## src/rtl/wish_pkg.sv

```systemverilog
// rtl/wish_pkg.sv - shared Wishbone master/slave types and default widths
package wish_pkg;

  typedef enum logic [1:0] {
    IDLE = 2'd0,
    REQ  = 2'd1,
    DONE = 2'd2,
    ERR  = 2'd3
  } wish_state_e;

  localparam int DEF_ADDR_W = 32;
  localparam int DEF_DATA_W = 32;

endpackage

```

## src/rtl/wish_master_if.sv

```systemverilog
// rtl/wish_master_if.sv - core request side and Wishbone bus side of the master
interface wish_master_if #(
  parameter int ADDR_W = wish_pkg::DEF_ADDR_W,
  parameter int DATA_W = wish_pkg::DEF_DATA_W
);
  logic              cpu_rd;
  logic              cpu_wr;
  logic [ADDR_W-1:0] cpu_addr;
  logic [DATA_W-1:0] cpu_wdata;
  logic [DATA_W-1:0] cpu_rdata;
  logic              cpu_done;
  logic              cpu_err;
  logic              cpu_busy;
  logic              cyc;
  logic              stb;
  logic              we;
  logic [ADDR_W-1:0] ADR_O;
  logic [DATA_W-1:0] DAT_O;
  logic [DATA_W-1:0] DAT_I;
  logic              ack;

  modport master (
    input  cpu_rd, cpu_wr, cpu_addr, cpu_wdata, DAT_I, ack,
    output cpu_rdata, cpu_done, cpu_err, cpu_busy, cyc, stb, we, ADR_O, DAT_O
  );

  modport slave (
    output cpu_rd, cpu_wr, cpu_addr, cpu_wdata, DAT_I, ack,
    input  cpu_rdata, cpu_done, cpu_err, cpu_busy, cyc, stb, we, ADR_O, DAT_O
  );
endinterface

```

## src/rtl/wish_master.sv

```systemverilog
// rtl/wish_master.sv - single-beat Wishbone master for core memory requests
module wish_master
  import wish_pkg::*;
#(
  parameter int ADDR_W  = DEF_ADDR_W,
  parameter int DATA_W  = DEF_DATA_W,
  parameter int TIMEOUT = 16
) (
  input  logic         clk,
  input  logic         reset,
  wish_master_if.master bus
);

  localparam int              CNT_W    = (TIMEOUT > 1) ? $clog2(TIMEOUT) : 1;
  localparam logic [CNT_W-1:0] CNT_LAST = CNT_W'(TIMEOUT - 1);

  wish_state_e       r_state, w_state;
  logic              r_cyc, w_cyc;
  logic              r_stb, w_stb;
  logic              r_we, w_we;
  logic [ADDR_W-1:0] r_adr, w_adr;
  logic [DATA_W-1:0] r_dat, w_dat;
  logic [DATA_W-1:0] r_rdata, w_rdata;
  logic              r_done, w_done;
  logic              r_err, w_err;
  logic              r_busy, w_busy;
  logic [CNT_W-1:0]  r_cnt, w_cnt;

  always_ff @(posedge clk) begin
    if (reset) begin
      r_state <= IDLE;
      r_cyc   <= 1'b0;
      r_stb   <= 1'b0;
      r_we    <= 1'b0;
      r_adr   <= '0;
      r_dat   <= '0;
      r_rdata <= '0;
      r_done  <= 1'b0;
      r_err   <= 1'b0;
      r_busy  <= 1'b0;
      r_cnt   <= '0;
    end else begin
      r_state <= w_state;
      r_cyc   <= w_cyc;
      r_stb   <= w_stb;
      r_we    <= w_we;
      r_adr   <= w_adr;
      r_dat   <= w_dat;
      r_rdata <= w_rdata;
      r_done  <= w_done;
      r_err   <= w_err;
      r_busy  <= w_busy;
      r_cnt   <= w_cnt;
    end
  end

  always_comb begin
    w_state = r_state;
    w_cyc   = r_cyc;
    w_stb   = r_stb;
    w_we    = r_we;
    w_adr   = r_adr;
    w_dat   = r_dat;
    w_rdata = r_rdata;
    w_cnt   = r_cnt;
    case (r_state)
      IDLE: begin
        if (bus.cpu_rd && bus.cpu_wr) begin
          w_state = ERR;
        end else if (bus.cpu_rd || bus.cpu_wr) begin
          w_state = REQ;
          w_cyc   = 1'b1;
          w_stb   = 1'b1;
          w_we    = bus.cpu_wr;
          w_adr   = bus.cpu_addr;
          w_dat   = bus.cpu_wdata;
          w_cnt   = '0;
        end
      end
      REQ: begin
        // ack is checked before the timeout so a last-cycle ack still completes
        if (bus.ack) begin
          w_cyc   = 1'b0;
          w_stb   = 1'b0;
          w_we    = 1'b0;
          w_state = DONE;
          if (!r_we) w_rdata = bus.DAT_I;
        end else if (r_cnt == CNT_LAST) begin
          w_cyc   = 1'b0;
          w_stb   = 1'b0;
          w_we    = 1'b0;
          w_state = ERR;
        end else begin
          w_cnt = r_cnt + CNT_W'(1);
        end
      end
      DONE:    w_state = IDLE;
      ERR:     w_state = IDLE;
      default: w_state = IDLE;
    endcase
    // Pulses and busy are registered from the next state so they line up with it
    w_done = (w_state == DONE);
    w_err  = (w_state == ERR);
    w_busy = (w_state != IDLE);
  end

  assign bus.cyc       = r_cyc;
  assign bus.stb       = r_stb;
  assign bus.we        = r_we;
  assign bus.ADR_O     = r_adr;
  assign bus.DAT_O     = r_dat;
  assign bus.cpu_rdata = r_rdata;
  assign bus.cpu_done  = r_done;
  assign bus.cpu_err   = r_err;
  assign bus.cpu_busy  = r_busy;

endmodule

```

## src/flat_wrapper.sv

```systemverilog
// flat-port wrapper written by rule: the top's interface ports become plain ports
module wish_master_flat import wish_pkg::*;
#(
  parameter int ADDR_W  = DEF_ADDR_W,
  parameter int DATA_W  = DEF_DATA_W,
  parameter int TIMEOUT = 16
)
  (clk, reset, bus_cpu_rd, bus_cpu_wr, bus_cpu_addr, bus_cpu_wdata, bus_DAT_I, bus_ack, bus_cpu_rdata, bus_cpu_done, bus_cpu_err, bus_cpu_busy, bus_cyc, bus_stb, bus_we, bus_ADR_O, bus_DAT_O);
  wish_master_if #(.ADDR_W(ADDR_W), .DATA_W(DATA_W)) bus_i ();
  input  logic clk;
  input  logic reset;
  input wire logic [$bits(bus_i.cpu_rd)-1:0] bus_cpu_rd;
  input wire logic [$bits(bus_i.cpu_wr)-1:0] bus_cpu_wr;
  input wire logic [$bits(bus_i.cpu_addr)-1:0] bus_cpu_addr;
  input wire logic [$bits(bus_i.cpu_wdata)-1:0] bus_cpu_wdata;
  input wire logic [$bits(bus_i.DAT_I)-1:0] bus_DAT_I;
  input wire logic [$bits(bus_i.ack)-1:0] bus_ack;
  output wire logic [$bits(bus_i.cpu_rdata)-1:0] bus_cpu_rdata;
  output wire logic [$bits(bus_i.cpu_done)-1:0] bus_cpu_done;
  output wire logic [$bits(bus_i.cpu_err)-1:0] bus_cpu_err;
  output wire logic [$bits(bus_i.cpu_busy)-1:0] bus_cpu_busy;
  output wire logic [$bits(bus_i.cyc)-1:0] bus_cyc;
  output wire logic [$bits(bus_i.stb)-1:0] bus_stb;
  output wire logic [$bits(bus_i.we)-1:0] bus_we;
  output wire logic [$bits(bus_i.ADR_O)-1:0] bus_ADR_O;
  output wire logic [$bits(bus_i.DAT_O)-1:0] bus_DAT_O;
  assign bus_i.cpu_rd = bus_cpu_rd;
  assign bus_i.cpu_wr = bus_cpu_wr;
  assign bus_i.cpu_addr = bus_cpu_addr;
  assign bus_i.cpu_wdata = bus_cpu_wdata;
  assign bus_i.DAT_I = bus_DAT_I;
  assign bus_i.ack = bus_ack;
  assign bus_cpu_rdata = bus_i.cpu_rdata;
  assign bus_cpu_done = bus_i.cpu_done;
  assign bus_cpu_err = bus_i.cpu_err;
  assign bus_cpu_busy = bus_i.cpu_busy;
  assign bus_cyc = bus_i.cyc;
  assign bus_stb = bus_i.stb;
  assign bus_we = bus_i.we;
  assign bus_ADR_O = bus_i.ADR_O;
  assign bus_DAT_O = bus_i.DAT_O;
  wish_master #(.ADDR_W(ADDR_W), .DATA_W(DATA_W), .TIMEOUT(TIMEOUT)) u_core (.clk(clk), .reset(reset), .bus(bus_i));
endmodule
```

## config.mk

```make
export PLATFORM = asap7
export DESIGN_NAME = wish_master_flat
export DESIGN_NICKNAME = d
export VERILOG_FILES = /design/src/rtl/wish_pkg.sv /design/src/rtl/wish_master_if.sv /design/src/rtl/wish_master.sv /design/src/flat_wrapper.sv
export SDC_FILE = /design/constraint.sdc
export NUM_CORES = 1
export LEC_CHECK = 0
export BUFFER_PORTS_ARGS = -buffer_cell BUFx2_ASAP7_75t_R
export CAP_MARGIN = 25
export CORE_MARGIN = 1
export CORE_UTILIZATION = 53
export CORNER = TC
export CTS_CLUSTER_SIZE = 24
export DETAILED_ROUTE_END_ITERATION = 6
export GPL_TIMING_DRIVEN = 1
export PLACE_DENSITY = 0.87
export SYNTH_ARGS = -nofsm -noshare
export SYNTH_HDL_FRONTEND = slang
export SYNTH_SLANG_ARGS = --single-unit
```

## constraint.sdc

```tcl
# times in ps, capacitances in fF
create_clock -name clk -period 660 [get_ports clk]
set_input_delay 165 -clock clk [delete_from_list [all_inputs] [get_ports clk]]
set_output_delay 165 -clock clk [all_outputs]
set_load 5 [all_outputs]
```

## After elaboration in Yosys (flattened, before gate mapping)

Index checks and enable logic that the tools add are counted.
Widths: inputs -> output; s select.

- Register bits after elaboration: 107
- Output and inout bits: 102
- Word-level logic and storage cells: 52

- $add $sub $neg: 1
- Eq/ne operators: 11
- Mux-type cells: 18
- Bitwise operators: 2
- Reductions and logical operators: 10

Operator list:

| kind | count |
|---|---|
| $mux 4 | 4 |
| $eq 2x2->1 const B | 4 |
| $mux 2 | 4 |
| $pmux 4 s2 | 1 |
| $mux 1 | 6 |
| $ne 2x2->1 const B | 3 |
| $pmux 2 s3 | 1 |
| $reduce_and 3->1 | 2 |
| $reduce_and 5->1 | 1 |
| $add 4x1->4 const B | 1 |
| $eq 4x4->1 const B | 1 |
| $pmux 1 s2 | 2 |
| $reduce_and 4->1 | 1 |
| $reduce_bool 2->1 | 2 |
| $ne 3x2->1 const B | 1 |
| $eq 2x1->1 const B | 1 |
| $logic_not 2->1 | 1 |
| $ne 2x1->1 const B | 1 |
| $not 1->1 | 2 |
| $reduce_or 2->1 | 1 |
| $logic_and 1x1->1 | 1 |
| $logic_or 1x1->1 | 1 |

## Logic depth before layout (Yosys ltp)

Gate-level depths: netlist (run 1).

- Word-level depth: 5
- Depth in mapped cells: 6
- Mapped depth without buffers: 4

## Least setup slack after synthesis (run 1)

OpenSTA, ideal clock, no wires.

- Path kind: input-to-reg
- Start point: input bus_cpu_wr
- End point: register u_core.r_adr[0], in the netlist u_core.bus.ADR_O[0]
- Library setup time: 20.1 ps
- Data arrival time: 307.1 ps
- Required time: 639.9 ps
- Setup slack: 332.8 ps
- Stages on the path: 5
- Path buffers: 2
- Path through: XOR2x2 NAND3x2 BUFx6f BUFx2 OA211x2

- Word-level cells in the longest chain between the ends: 3
- Elaborated cells between the ends (all ways): 4

RTL lines:

| what | line | RTL |
|---|---|---|
| from (decl) | flat_wrapper.sv:13 | `input wire logic [$bits(bus_i.cpu_wr)-1:0] bus_cpu_wr;` |
| $logic_and 1x1->1 | wish_master.sv:68 | `if (bus.cpu_rd && bus.cpu_wr) begin` |
| $not 1->1 (no line) | -- |  |
| $reduce_and 3->1 (no line) (*) | -- |  |
| to (signal assigned) | wish_master.sv:47 | `r_adr <= w_adr;` |
| to (decl) | wish_master.sv:21 | `logic [ADDR_W-1:0] r_adr, w_adr;` |

Mark *: on every way between the ends. The rest lies on a longest branch, timed or not.
A chain may end at the register's enable or synchronous reset.

## Worst setup path after layout (run 1)

- Start point: input bus_cpu_wr
- End point: register u_core.r_dat[26], in the netlist u_core.bus.DAT_O[26]

- Word-level cells in the longest chain between the ends: 3
- Elaborated cells between the ends (all ways): 4

RTL lines:

| what | line | RTL |
|---|---|---|
| $logic_and 1x1->1 | wish_master.sv:68 |  |
| $not 1->1 (no line) | -- |  |
| $reduce_and 3->1 (no line) (*) | -- |  |
| to (signal assigned) | wish_master.sv:48 | `r_dat <= w_dat;` |
| to (decl) | wish_master.sv:22 | `logic [DATA_W-1:0] r_dat, w_dat;` |

Marks and branches as above.

==> results.cfg, run 1 <==
[detailed_routing]
drt-total-wl_mm = 1.31
viasPerCell = 6.30
initialDrtViolationCount = 155
drc = 0
avgRoutedWirePerCell_um = 1.76
ant_nets = 0
vias = 4690
drtPass1Iterations = 4

[layout]
area_growth_pct = 25.2
diodes = 0
multi_input_area_sq_um = 23.7
nets = 760
nFillCells = 545
layout_commonest_cell = BUFx2
final-seq-area_sq_um = 31.2
layout_common_cells = 202 x BUFx2, 107 x DFFHQNx1, 106 x INVx1
drive_gt1_frac = 0.492

[logic_synthesis]
synth_top_cell_by_area = DFFHQNx1
synth_cells = 478
yosysSeqAreaShare = 0.494
synth_nets = 579
syn-cell-area_sq_um = 63.2
ys_types = 27
post-synth-top-area-fraction = 0.494
ys_ff_latch = 107
syn-mean-instance-area_sq_um = 0.132
yosys-top-cells-area = DFFHQNx1 49%, OA211x2 18%, NAND2x1 14%
yosys_warnings = 1

[run_status]
status = complete, but fails checks
violations = slew limit

[power_and_ir_drop]
finalPower_uw = 488
ir_drop_uv = 3650
p_per_area_nw_per_um2 = 6170
total_leakage_power_uw = 0.0680

[clocking]
clk_latency_ps = 65
numCtsBuffers = 9
clockRootBuffer = BUFx4
ctsHoldBuffers = 0
clk_pin_slew_worst_paths_ps = 29
cts_tree = done
cts_resized = 0
cts.htree.levels = 3
ctsLongestPathBuffers = 2
cts_setup_buffers = 0
cts_sinks = 107

[grt]
grt_pass1_wl_mm = 2.08
grt_max_degree = 103
grt_usage = 0.0957
overflow = 0
grt_pass1_vias = 4514

[worst_setup_path]
path_class = primary input to register
r2r-start = u_core.r_state[1]$_SDFF_PP0_
crit_required_ps = 721
critical_path_arrival_ps = 446
cp-end-kind = register
cp-startpoint = bus_cpu_wr
cp-start-kind = primary input
path_max_fanout = 72

[timing]
period_share = 0.584
setup_viol = 0
clock.fmax_mhz = 2600
rsz0062_at_grt = false
final.min_clock_period_ps = 385
hold_violations = 0
setup_tns_ps = 0
slew_headroom = -0.0377
finClkSkew_ps = 3.79
slew_viol_final = 44
worst_pin_slew_ps = 332
hold_ws_ps = 67.9

[run]
drv_cap = 0

[floorplanning]
placeableCoreArea_sq_um = 117
die_y_um = 12.9
dieWidth_um = 12.9
die_area_sq_um = 167
initial_core_util = 0.539
io-pin-count = 203
num_rows = 40

[place]
globalplace.congestion = 0.569
dpl.hpwl_um = 988
portBuffers = 202

[min_path]
hold_class = register to register
min_from = u_core.r_cnt[1]$_SDFFE_PP0P_
state kept, by name, summed over array words and instances (netlist names):
name,count
u_core.bus.cpu_rdata,32
u_core.bus.cyc,1
u_core.r_state,2
u_core.bus.cpu_err,1
u_core.bus.DAT_O,32
u_core.bus.cpu_done,1
u_core.bus.ADR_O,32
u_core.r_cnt,4
u_core.bus.we,1
u_core.bus.cpu_busy,1
final cells by class:
cell class	count	share of cell area
clock buffer	15	0.0238
tap	80	0.0295
timing repair buffer	205	0.191
inverter	108	0.0601
multi-input combinational	228	0.300
clock inverter	1	0.00129
sequential	107	0.395
cell families (layout without fill, tap and decap cells):
group / Yosys count / after routing / share of synthesized area
xor gates and xnor gates: 1 / 1 / 0.00254
AOI/OAI and AO/OA: 109 / 109 / 0.204
DFF: 107 / 107 / 0.494
buffers and inverters: 143 / 329 / 0.131
and+or+nand+nor: 118 / 118 / 0.169
where the power goes:
group          switching, uW  internal (uW)  total, uW
clock                   61.0           52.9        114
sequential              15.5            221        237
combinational           78.1           59.0        137
total                    155            333        488
layer usage:
metal	global-route usage	wire length [um]	up-vias
M2	0.216	476	2323
M3	0.157	517	382
M1	-	-	1889
M5	0.0462	79	0
M4	0.0601	237	96
M6	0	0	0
M7	0	0	-
final timing paths:
path / end / slack, ps / cells past startpoint
worst max-delay path: u_core.bus.DAT_O[26]$_SDFFE_PP0P_ / 275 / 6
worst max register to register: u_core.bus.DAT_O[26]$_SDFFE_PP0P_ / 306 / 4
worst min register to register: u_core.r_cnt[1]$_SDFFE_PP0P_ / 68 / 1
worst min-delay path: u_core.r_cnt[1]$_SDFFE_PP0P_ / 68 / 1
stage by stage:
step           utilization  instance area [sq um]  setup slack [ps]  instances
4_1_cts              0.674                   79.1               299        744
3_3_place_gp         0.657                   77.1               232        728
2_1_floorplan            -                   63.2               333        478
3_5_place_dp         0.657                   77.1               228        728
5_1_grt              0.674                   79.1               283        744
6_report             0.674                   79.1               275        744
worst max-delay path, stage by stage:
cell	delay, ps
BUFx2	21
XOR2x2	35
NAND3x2	66
BUFx10	61
NAND2x1	18
OA211x2	40
cells in the mapped netlist:
master / n
AND2x2: 1
AND3x1: 3
AND4x1: 3
AND5x1: 1
AO21x1: 1
AO221x1: 1
AO22x1: 1
AO31x2: 1
AOI211x1: 1
AOI21x1: 4
BUFx12f: 4
BUFx2: 25
BUFx3: 2
BUFx4f: 3
BUFx6f: 1
DFFHQNx1: 107
INVx1: 107
INVx2: 1
NAND2x1: 100
NAND3x2: 1
NOR2x1: 3
OA211x2: 97
OA21x2: 3
OR3x1: 3
OR4x1: 2
OR5x1: 1
XOR2x2: 1
(Power assumes the default switching activity.)
==> inputs of run 2 (changes only) <==
--- a/config.mk
+++ b/config.mk
@@ -8,12 +8,12 @@
 export BUFFER_PORTS_ARGS = -buffer_cell BUFx2_ASAP7_75t_R
 export CAP_MARGIN = 25
 export CORE_MARGIN = 1
-export CORE_UTILIZATION = 53
+export CORE_UTILIZATION = 50
 export CORNER = TC
 export CTS_CLUSTER_SIZE = 24
 export DETAILED_ROUTE_END_ITERATION = 6
 export GPL_TIMING_DRIVEN = 1
-export PLACE_DENSITY = 0.87
+export PLACE_DENSITY = 0.83
 export SYNTH_ARGS = -nofsm -noshare
 export SYNTH_HDL_FRONTEND = slang
 export SYNTH_SLANG_ARGS = --single-unit
==> constraint.sdc (replaced) <==
# times in ps, capacitances in fF
create_clock -name clk -period 395 [get_ports clk]
set_input_delay 98.75 -clock clk [delete_from_list [all_inputs] [get_ports clk]]
set_output_delay 98.75 -clock clk [all_outputs]
set_load 5 [all_outputs]
==> run 2 against run 1 <==
  * The run now ends clean
  * Wire length up 2.7%
  * Design area up 1.1%
  * Via count up 0.51%
  * Combinational power up 69%
  * First-iteration DRC count down 11%
  * Sequential share of layout area down 0.42 points
  * Worst setup slack worse by 190 ps
  * Clock skew up 1.2 ps
  * Total power up 68%
  * Flip-flop and latch count unchanged
  * Register-to-register slack worse by 220 ps
  * Sequential power up 67%
  * Critical endpoint is now u_core.bus.cpu_rdata[8]$_SDFFE_PP0P_
==> results.cfg, run 2 (synthesized netlist as in run 1, its figures left out) <==
[run_status]
status = completed

[layout]
nets = 766
diodes = 0
area_growth_pct = 26.5
layout_common_cells = 203 x BUFx2, 107 x DFFHQNx1, 106 x INVx1
nFillCells = 629
drive_gt1_frac = 0.497
layout_commonest_cell = BUFx2

[worst_setup_path]
cp-end-kind = register
path_class = register to register
worstPathCellList = INVx1, OR4x1, BUFx6f, NAND2x1, OA211x2
cp-start-kind = register
crit_required_ps = 449
path_delay_family = flip-flops
worstReg2RegEnd = u_core.bus.cpu_rdata[8]$_SDFFE_PP0P_
cpMaxStageDelayCell = DFFHQNx1
reg2regPathDepth = 5
rrSetupSlack_ps = 87
path_max_fanout = 64
slowest_delay_ps = 104
critical_path_arrival_ps = 362
r2r-start = u_core.r_state[1]$_SDFF_PP0_
cp_num_buf_inv = 2

[grt]
grt_pass1_wl_mm = 2.12
grt_max_degree = 65
overflow = 0
grt_usage = 0.0915
grt_pass1_vias = 4520

[timing]
worst_pin_slew_ps = 128
period_share = 0.780
hold_violations = 0
slew_headroom = 0.600
slew_viol_final = 0
setup_tns_ps = 0
hold_ws_ps = 48.3
fin_ws_ps = 86.8
setup_viol = 0
final.min_clock_period_ps = 308
rsz0062_at_grt = false
clock.fmax_mhz = 3240
finClkSkew_ps = 4.97

[floorplanning]
die_y_um = 13.2
die_area_sq_um = 175
initial_core_util = 0.510
placeableCoreArea_sq_um = 124
io-pin-count = 203
num_rows = 41
dieWidth_um = 13.2

[place]
globalplace.congestion = 0.551
dpl.hpwl_mm = 1.04
pre_cts_ws_ps = 64.1
portBuffers = 202

[detailed_routing]
vias = 4714
drtPass1Iterations = 4
viasPerCell = 6.27
drc = 0
initialDrtViolationCount = 138
drt-total-wl_mm = 1.35
ant_nets = 0
avgRoutedWirePerCell_um = 1.79

[clocking]
numCtsBuffers = 9
cts.htree.levels = 3
clockRootBuffer = BUFx4
clk_latency_ps = 66
cts_setup_buffers = 0
cts_tree = done
cts_resized = 0
ctsLongestPathBuffers = 2
clk_pin_slew_worst_paths_ps = 30
ctsHoldBuffers = 0
cts_sinks = 107

[power_and_ir_drop]
p_per_area_nw_per_um2 = 10300
ir_drop_uv = 6180
total_leakage_power_uw = 0.0692

[min_path]
whs_endpoint = u_core.r_cnt[2]$_SDFFE_PP0P_
hold_class = primary input to register
min_from = reset
holdPathStages = 2

[run]
drv_cap = 0
-- run 2: layer usage --
| metal | track usage | wire (um) | up-vias |
|---|---|---|---|
| M1 | - | - | 1901 |
| M4 | 0.0567 | 215 | 92 |
| M7 | 0 | 0 | - |
| M3 | 0.149 | 533 | 361 |
| M5 | 0.0452 | 81 | 0 |
| M6 | 0 | 0 | 0 |
| M2 | 0.208 | 517 | 2360 |
-- run 2: area by class of cell --
class | count | area (sq um) | area share
Tap cell | 82 | 2.39 | 0.0299
Clock inverter | 2 | 0.146 | 0.00182
Sequential cell | 107 | 31.2 | 0.391
Timing Repair Buffer | 211 | 15.9 | 0.199
Multi-Input combinational cell | 228 | 23.7 | 0.296
Inverter | 108 | 4.75 | 0.0595
Clock buffer | 14 | 1.87 | 0.0234
-- run 2: power by group --
group / switching (uW) / total [uW] / internal [uW]
combinational: 132 / 232 / 100
sequential: 25.5 / 395 / 369
clock: 102 / 193 / 90.7
-- run 2: metrics by stage --
stage               utilization  cells  power, uW  area (sq um)
floorplan                     -    478        585          63.2
finish                    0.646    752        821          79.9
detailed placement        0.629    736        641          77.9
CTS                       0.646    752        824          79.9
global route              0.646    752        844          79.9
global placement          0.629    736        638          77.9
-- run 2: how the worst max path moves through the flow --
stage,start,to,slack (ps),cells after the start
finish,u_core.r_state[1]$_SDFF_PP0_,u_core.bus.cpu_rdata[8]$_SDFFE_PP0P_,87,5
global route,u_core.r_state[1]$_SDFF_PP0_,u_core.bus.cpu_rdata[1]$_SDFFE_PP0P_,80,5
CTS,u_core.r_state[1]$_SDFF_PP0_,u_core.bus.cpu_rdata[12]$_SDFFE_PP0P_,98,5
detailed placement,bus_cpu_wr,u_core.bus.ADR_O[9]$_SDFFE_PP0P_,64,6
global placement,bus_cpu_wr,u_core.bus.ADR_O[22]$_SDFFE_PP0P_,67,5
floorplan,bus_cpu_wr,u_core.bus.ADR_O[0]$_SDFFE_PP0P_,134,5
-- run 2: worst register-to-register path, stage delays in order, from the launching register on --
cell and delay, ps:
DFFHQNx1 104, INVx1 33, OR4x1 43, BUFx6f 41, NAND2x1 46, OA211x2 30
==> inputs of run 3 (changes only) <==
--- a/config.mk
+++ b/config.mk
@@ -5,15 +5,16 @@
 export SDC_FILE = /design/constraint.sdc
 export NUM_CORES = 1
 export LEC_CHECK = 0
+export ABC_AREA = 1
 export BUFFER_PORTS_ARGS = -buffer_cell BUFx2_ASAP7_75t_R
 export CAP_MARGIN = 25
 export CORE_MARGIN = 1
-export CORE_UTILIZATION = 50
+export CORE_UTILIZATION = 45
 export CORNER = TC
 export CTS_CLUSTER_SIZE = 24
 export DETAILED_ROUTE_END_ITERATION = 6
 export GPL_TIMING_DRIVEN = 1
-export PLACE_DENSITY = 0.83
+export PLACE_DENSITY = 0.79
 export SYNTH_ARGS = -nofsm -noshare
 export SYNTH_HDL_FRONTEND = slang
 export SYNTH_SLANG_ARGS = --single-unit
==> constraint.sdc (replaced) <==
# times in ps, capacitances in fF
create_clock -name clk -period 265 [get_ports clk]
set_input_delay 66.25 -clock clk [delete_from_list [all_inputs] [get_ports clk]]
set_output_delay 66.25 -clock clk [all_outputs]
set_load 5 [all_outputs]
==> run 3 against run 2 <==
  * First-iteration DRC count down 32%
  * Combinational power increased by 61%
  * Critical path depth shrank 3
  * Largest power group unchanged
  * Register-to-register slack got worse by 72 ps
  * Critical path type is now register to output port
==> results.cfg, run 3 <==
[logic_synthesis]
synth_compound_area_frac = 0.334
post-synth-top-area-fraction = 0.471
yosys_warnings = 1
synth-simple-area-share = 0.0667
synthTopCellsByCount = 129 x OA21x2, 110 x INVx1, 107 x DFFHQNx1
synth_cells = 499
syn-cell-area_sq_um = 66.2
async_flop_share = 0
yosys-top-cells-area = DFFHQNx1 47%, OA21x2 20%, INVx1 7.3%
ys_types = 22
synth_nets = 600
synth_fa_ha_area_frac = 0
syn-mean-instance-area_sq_um = 0.133
yosysSeqAreaShare = 0.471
synth.most_common_cell = OA21x2
synth_ff_type = DFFHQNx1
ys_ff_latch = 107
synth_comb_area_leader = compound AO/OA/AOI/OAI gates
synth-xor-area-share = 0.00242
synth_top_cell_by_area = DFFHQNx1

[floorplanning]
initial_core_util = 0.461
num_rows = 44
die_y_um = 14.1
io-pin-count = 203
placeableCoreArea_sq_um = 144
die_area_sq_um = 200
dieWidth_um = 14.1

[layout]
diodes = 0
layout_commonest_cell = BUFx2
layout_common_cells = 203 x BUFx2, 129 x OA21x2, 109 x INVx1
drive_gt1_frac = 0.542
fin_util = 0.595
multi_input_area_sq_um = 26.7
final-seq-area_sq_um = 31.2
nets = 803
area_growth_pct = 29.1
nFillCells = 743

[place]
globalplace.congestion = 0.575
dpl.hpwl_mm = 1.14
portBuffers = 202

[worst_setup_path]
worstReg2RegEnd = u_core.bus.cpu_rdata[1]$_SDFFE_PP0P_
rrSetupSlack_ps = 15
reg2regPathDepth = 7
cp_num_buf_inv = 2
cp-end-kind = output port
r2r-start = u_core.r_state[0]$_SDFF_PP0_
path_class = register to output port
critical_path_arrival_ps = 187
path_max_fanout = 2
path_delay_family = flip-flops
cp-startpoint = u_core.bus.we$_SDFFE_PP0P_
cp.depth = 2
slowest_delay_ps = 65
cp-start-kind = register
crit_path_end = bus_we
crit_required_ps = 199
cpMaxStageDelayCell = DFFHQNx1
worstPathCellList = INVx1, BUFx2

[power_and_ir_drop]
p_per_area_nw_per_um2 = 15200
swShare = 0.302
ir_drop_uv = 4100
internal-power_uw = 904
seq_power_share = 0.437
total_leakage_power_uw = 0.0774
p_sw_uw = 392
combPwrFrac = 0.288
p_clk_frac = 0.276

[timing]
clock.fmax_mhz = 3940
slew_viol_final = 0
hold_violations = 0
period_share = 0.957
rsz0062_at_grt = false
worst_pin_slew_ps = 62.5
finClkSkew_ps = 4.97
final.min_clock_period_ps = 254
setup_tns_ps = 0
setup_viol = 0
slew_headroom = 0.805

[grt]
grt_pass1_wl_mm = 2.21
grt_pass1_vias = 4826
grt_max_degree = 33
grt_usage = 0.0871
overflow = 0

[clocking]
cts.htree.levels = 3
clk_pin_slew_worst_paths_ps = 33
numCtsBuffers = 9
cts_setup_buffers = 0
clk_latency_ps = 67
ctsHoldBuffers = 0
cts_sinks = 107
ctsLongestPathBuffers = 2
cts_tree = done
cts_resized = 0
clockRootBuffer = BUFx4

[detailed_routing]
viasPerCell = 6.12
drc = 0
avgRoutedWirePerCell_um = 1.79
ant_nets = 0
vias = 4862
drtPass1Iterations = 2
initialDrtViolationCount = 94
drt-total-wl_mm = 1.42

[min_path]
hold_class = primary input to register
holdPathStages = 2

[run]
drv_cap = 0

[run_status]
status = completed
-- run 3: cells by family after synthesis --
kind of cell | after synthesis
AO/OA/AOI/OAI | 207
buffers and inverters | 145
flip-flops | 107
AND/OR/NAND/NOR | 39
XOR/XNOR | 1
-- run 3: power groups by stage --
| stage | logic (uW) | registers [uW] | clock network, uW |
|---|---|---|---|
| 2_1_floorplan | 279 | 585 | 0 |
| 3_3_place_gp | 371 | 586 | 0 |
| 3_5_place_dp | 375 | 587 | 0 |
| 4_1_cts | 376 | 566 | 359 |
| 5_1_grt | 388 | 568 | 373 |
| 6_report | 373 | 566 | 357 |
-- run 3: area by class of cell --
| type | instances | share of cell area |
|---|---|---|
| inverter | 113 | 0.0587 |
| clock buffer | 15 | 0.0307 |
| tap | 88 | 0.0300 |
| timing repair buffer | 224 | 0.203 |
| sequential | 107 | 0.365 |
| multi-input combinational | 247 | 0.313 |
-- run 3: layer usage --
metal,share of wire,vias to the layer above,routed length (um),GRT usage
M1,-,1975,-,-
M2,0.35,2458,494,0.175
M3,0.45,286,644,0.166
M4,0.094,143,134,0.0304
M5,0.10,0,146,0.0581
M6,0,0,0,0
M7,0,-,0,0
-- run 3: worst reg2reg max path: cells and delay by family, from the launching register on --
kind                   cells  stage delay [ps]
buffers and inverters      3               76
flip-flops                 1               81
AO/OA/AOI/OAI              2               34
AND/OR/NAND/NOR            2               45
-- run 3: worst min-delay path by stage --
stage | from | to | slack [ps]
after floorplan | u_core.bus.cpu_rdata[0]$_SDFFE_PP0P_ | u_core.bus.cpu_rdata[0]$_SDFFE_PP0P_ | 51
after global placement | u_core.bus.cpu_rdata[3]$_SDFFE_PP0P_ | u_core.bus.cpu_rdata[3]$_SDFFE_PP0P_ | 52
after detailed placement | u_core.bus.cpu_rdata[19]$_SDFFE_PP0P_ | u_core.bus.cpu_rdata[19]$_SDFFE_PP0P_ | 53
after CTS | bus_DAT_I[0] | u_core.bus.cpu_rdata[0]$_SDFFE_PP0P_ | 14
after global routing | bus_cpu_addr[10] | u_core.bus.ADR_O[10]$_SDFFE_PP0P_ | 11
final | bus_cpu_wdata[9] | u_core.bus.DAT_O[9]$_SDFFE_PP0P_ | 15
-- run 3: stage by stage --
stage,std cells,power [uW],hold WS [ps],instance area (sq um),setup slack (ps)
floorplan,499,864,51.4,66.2,23.3
global placement,779,957,52.5,82.9,16.8
detailed placement,779,962,53.1,82.9,12.6
CTS,794,1300,14.1,85.5,8.11
global route,794,1330,11.0,85.5,1.19
finish,794,1300,15.2,85.5,11.5
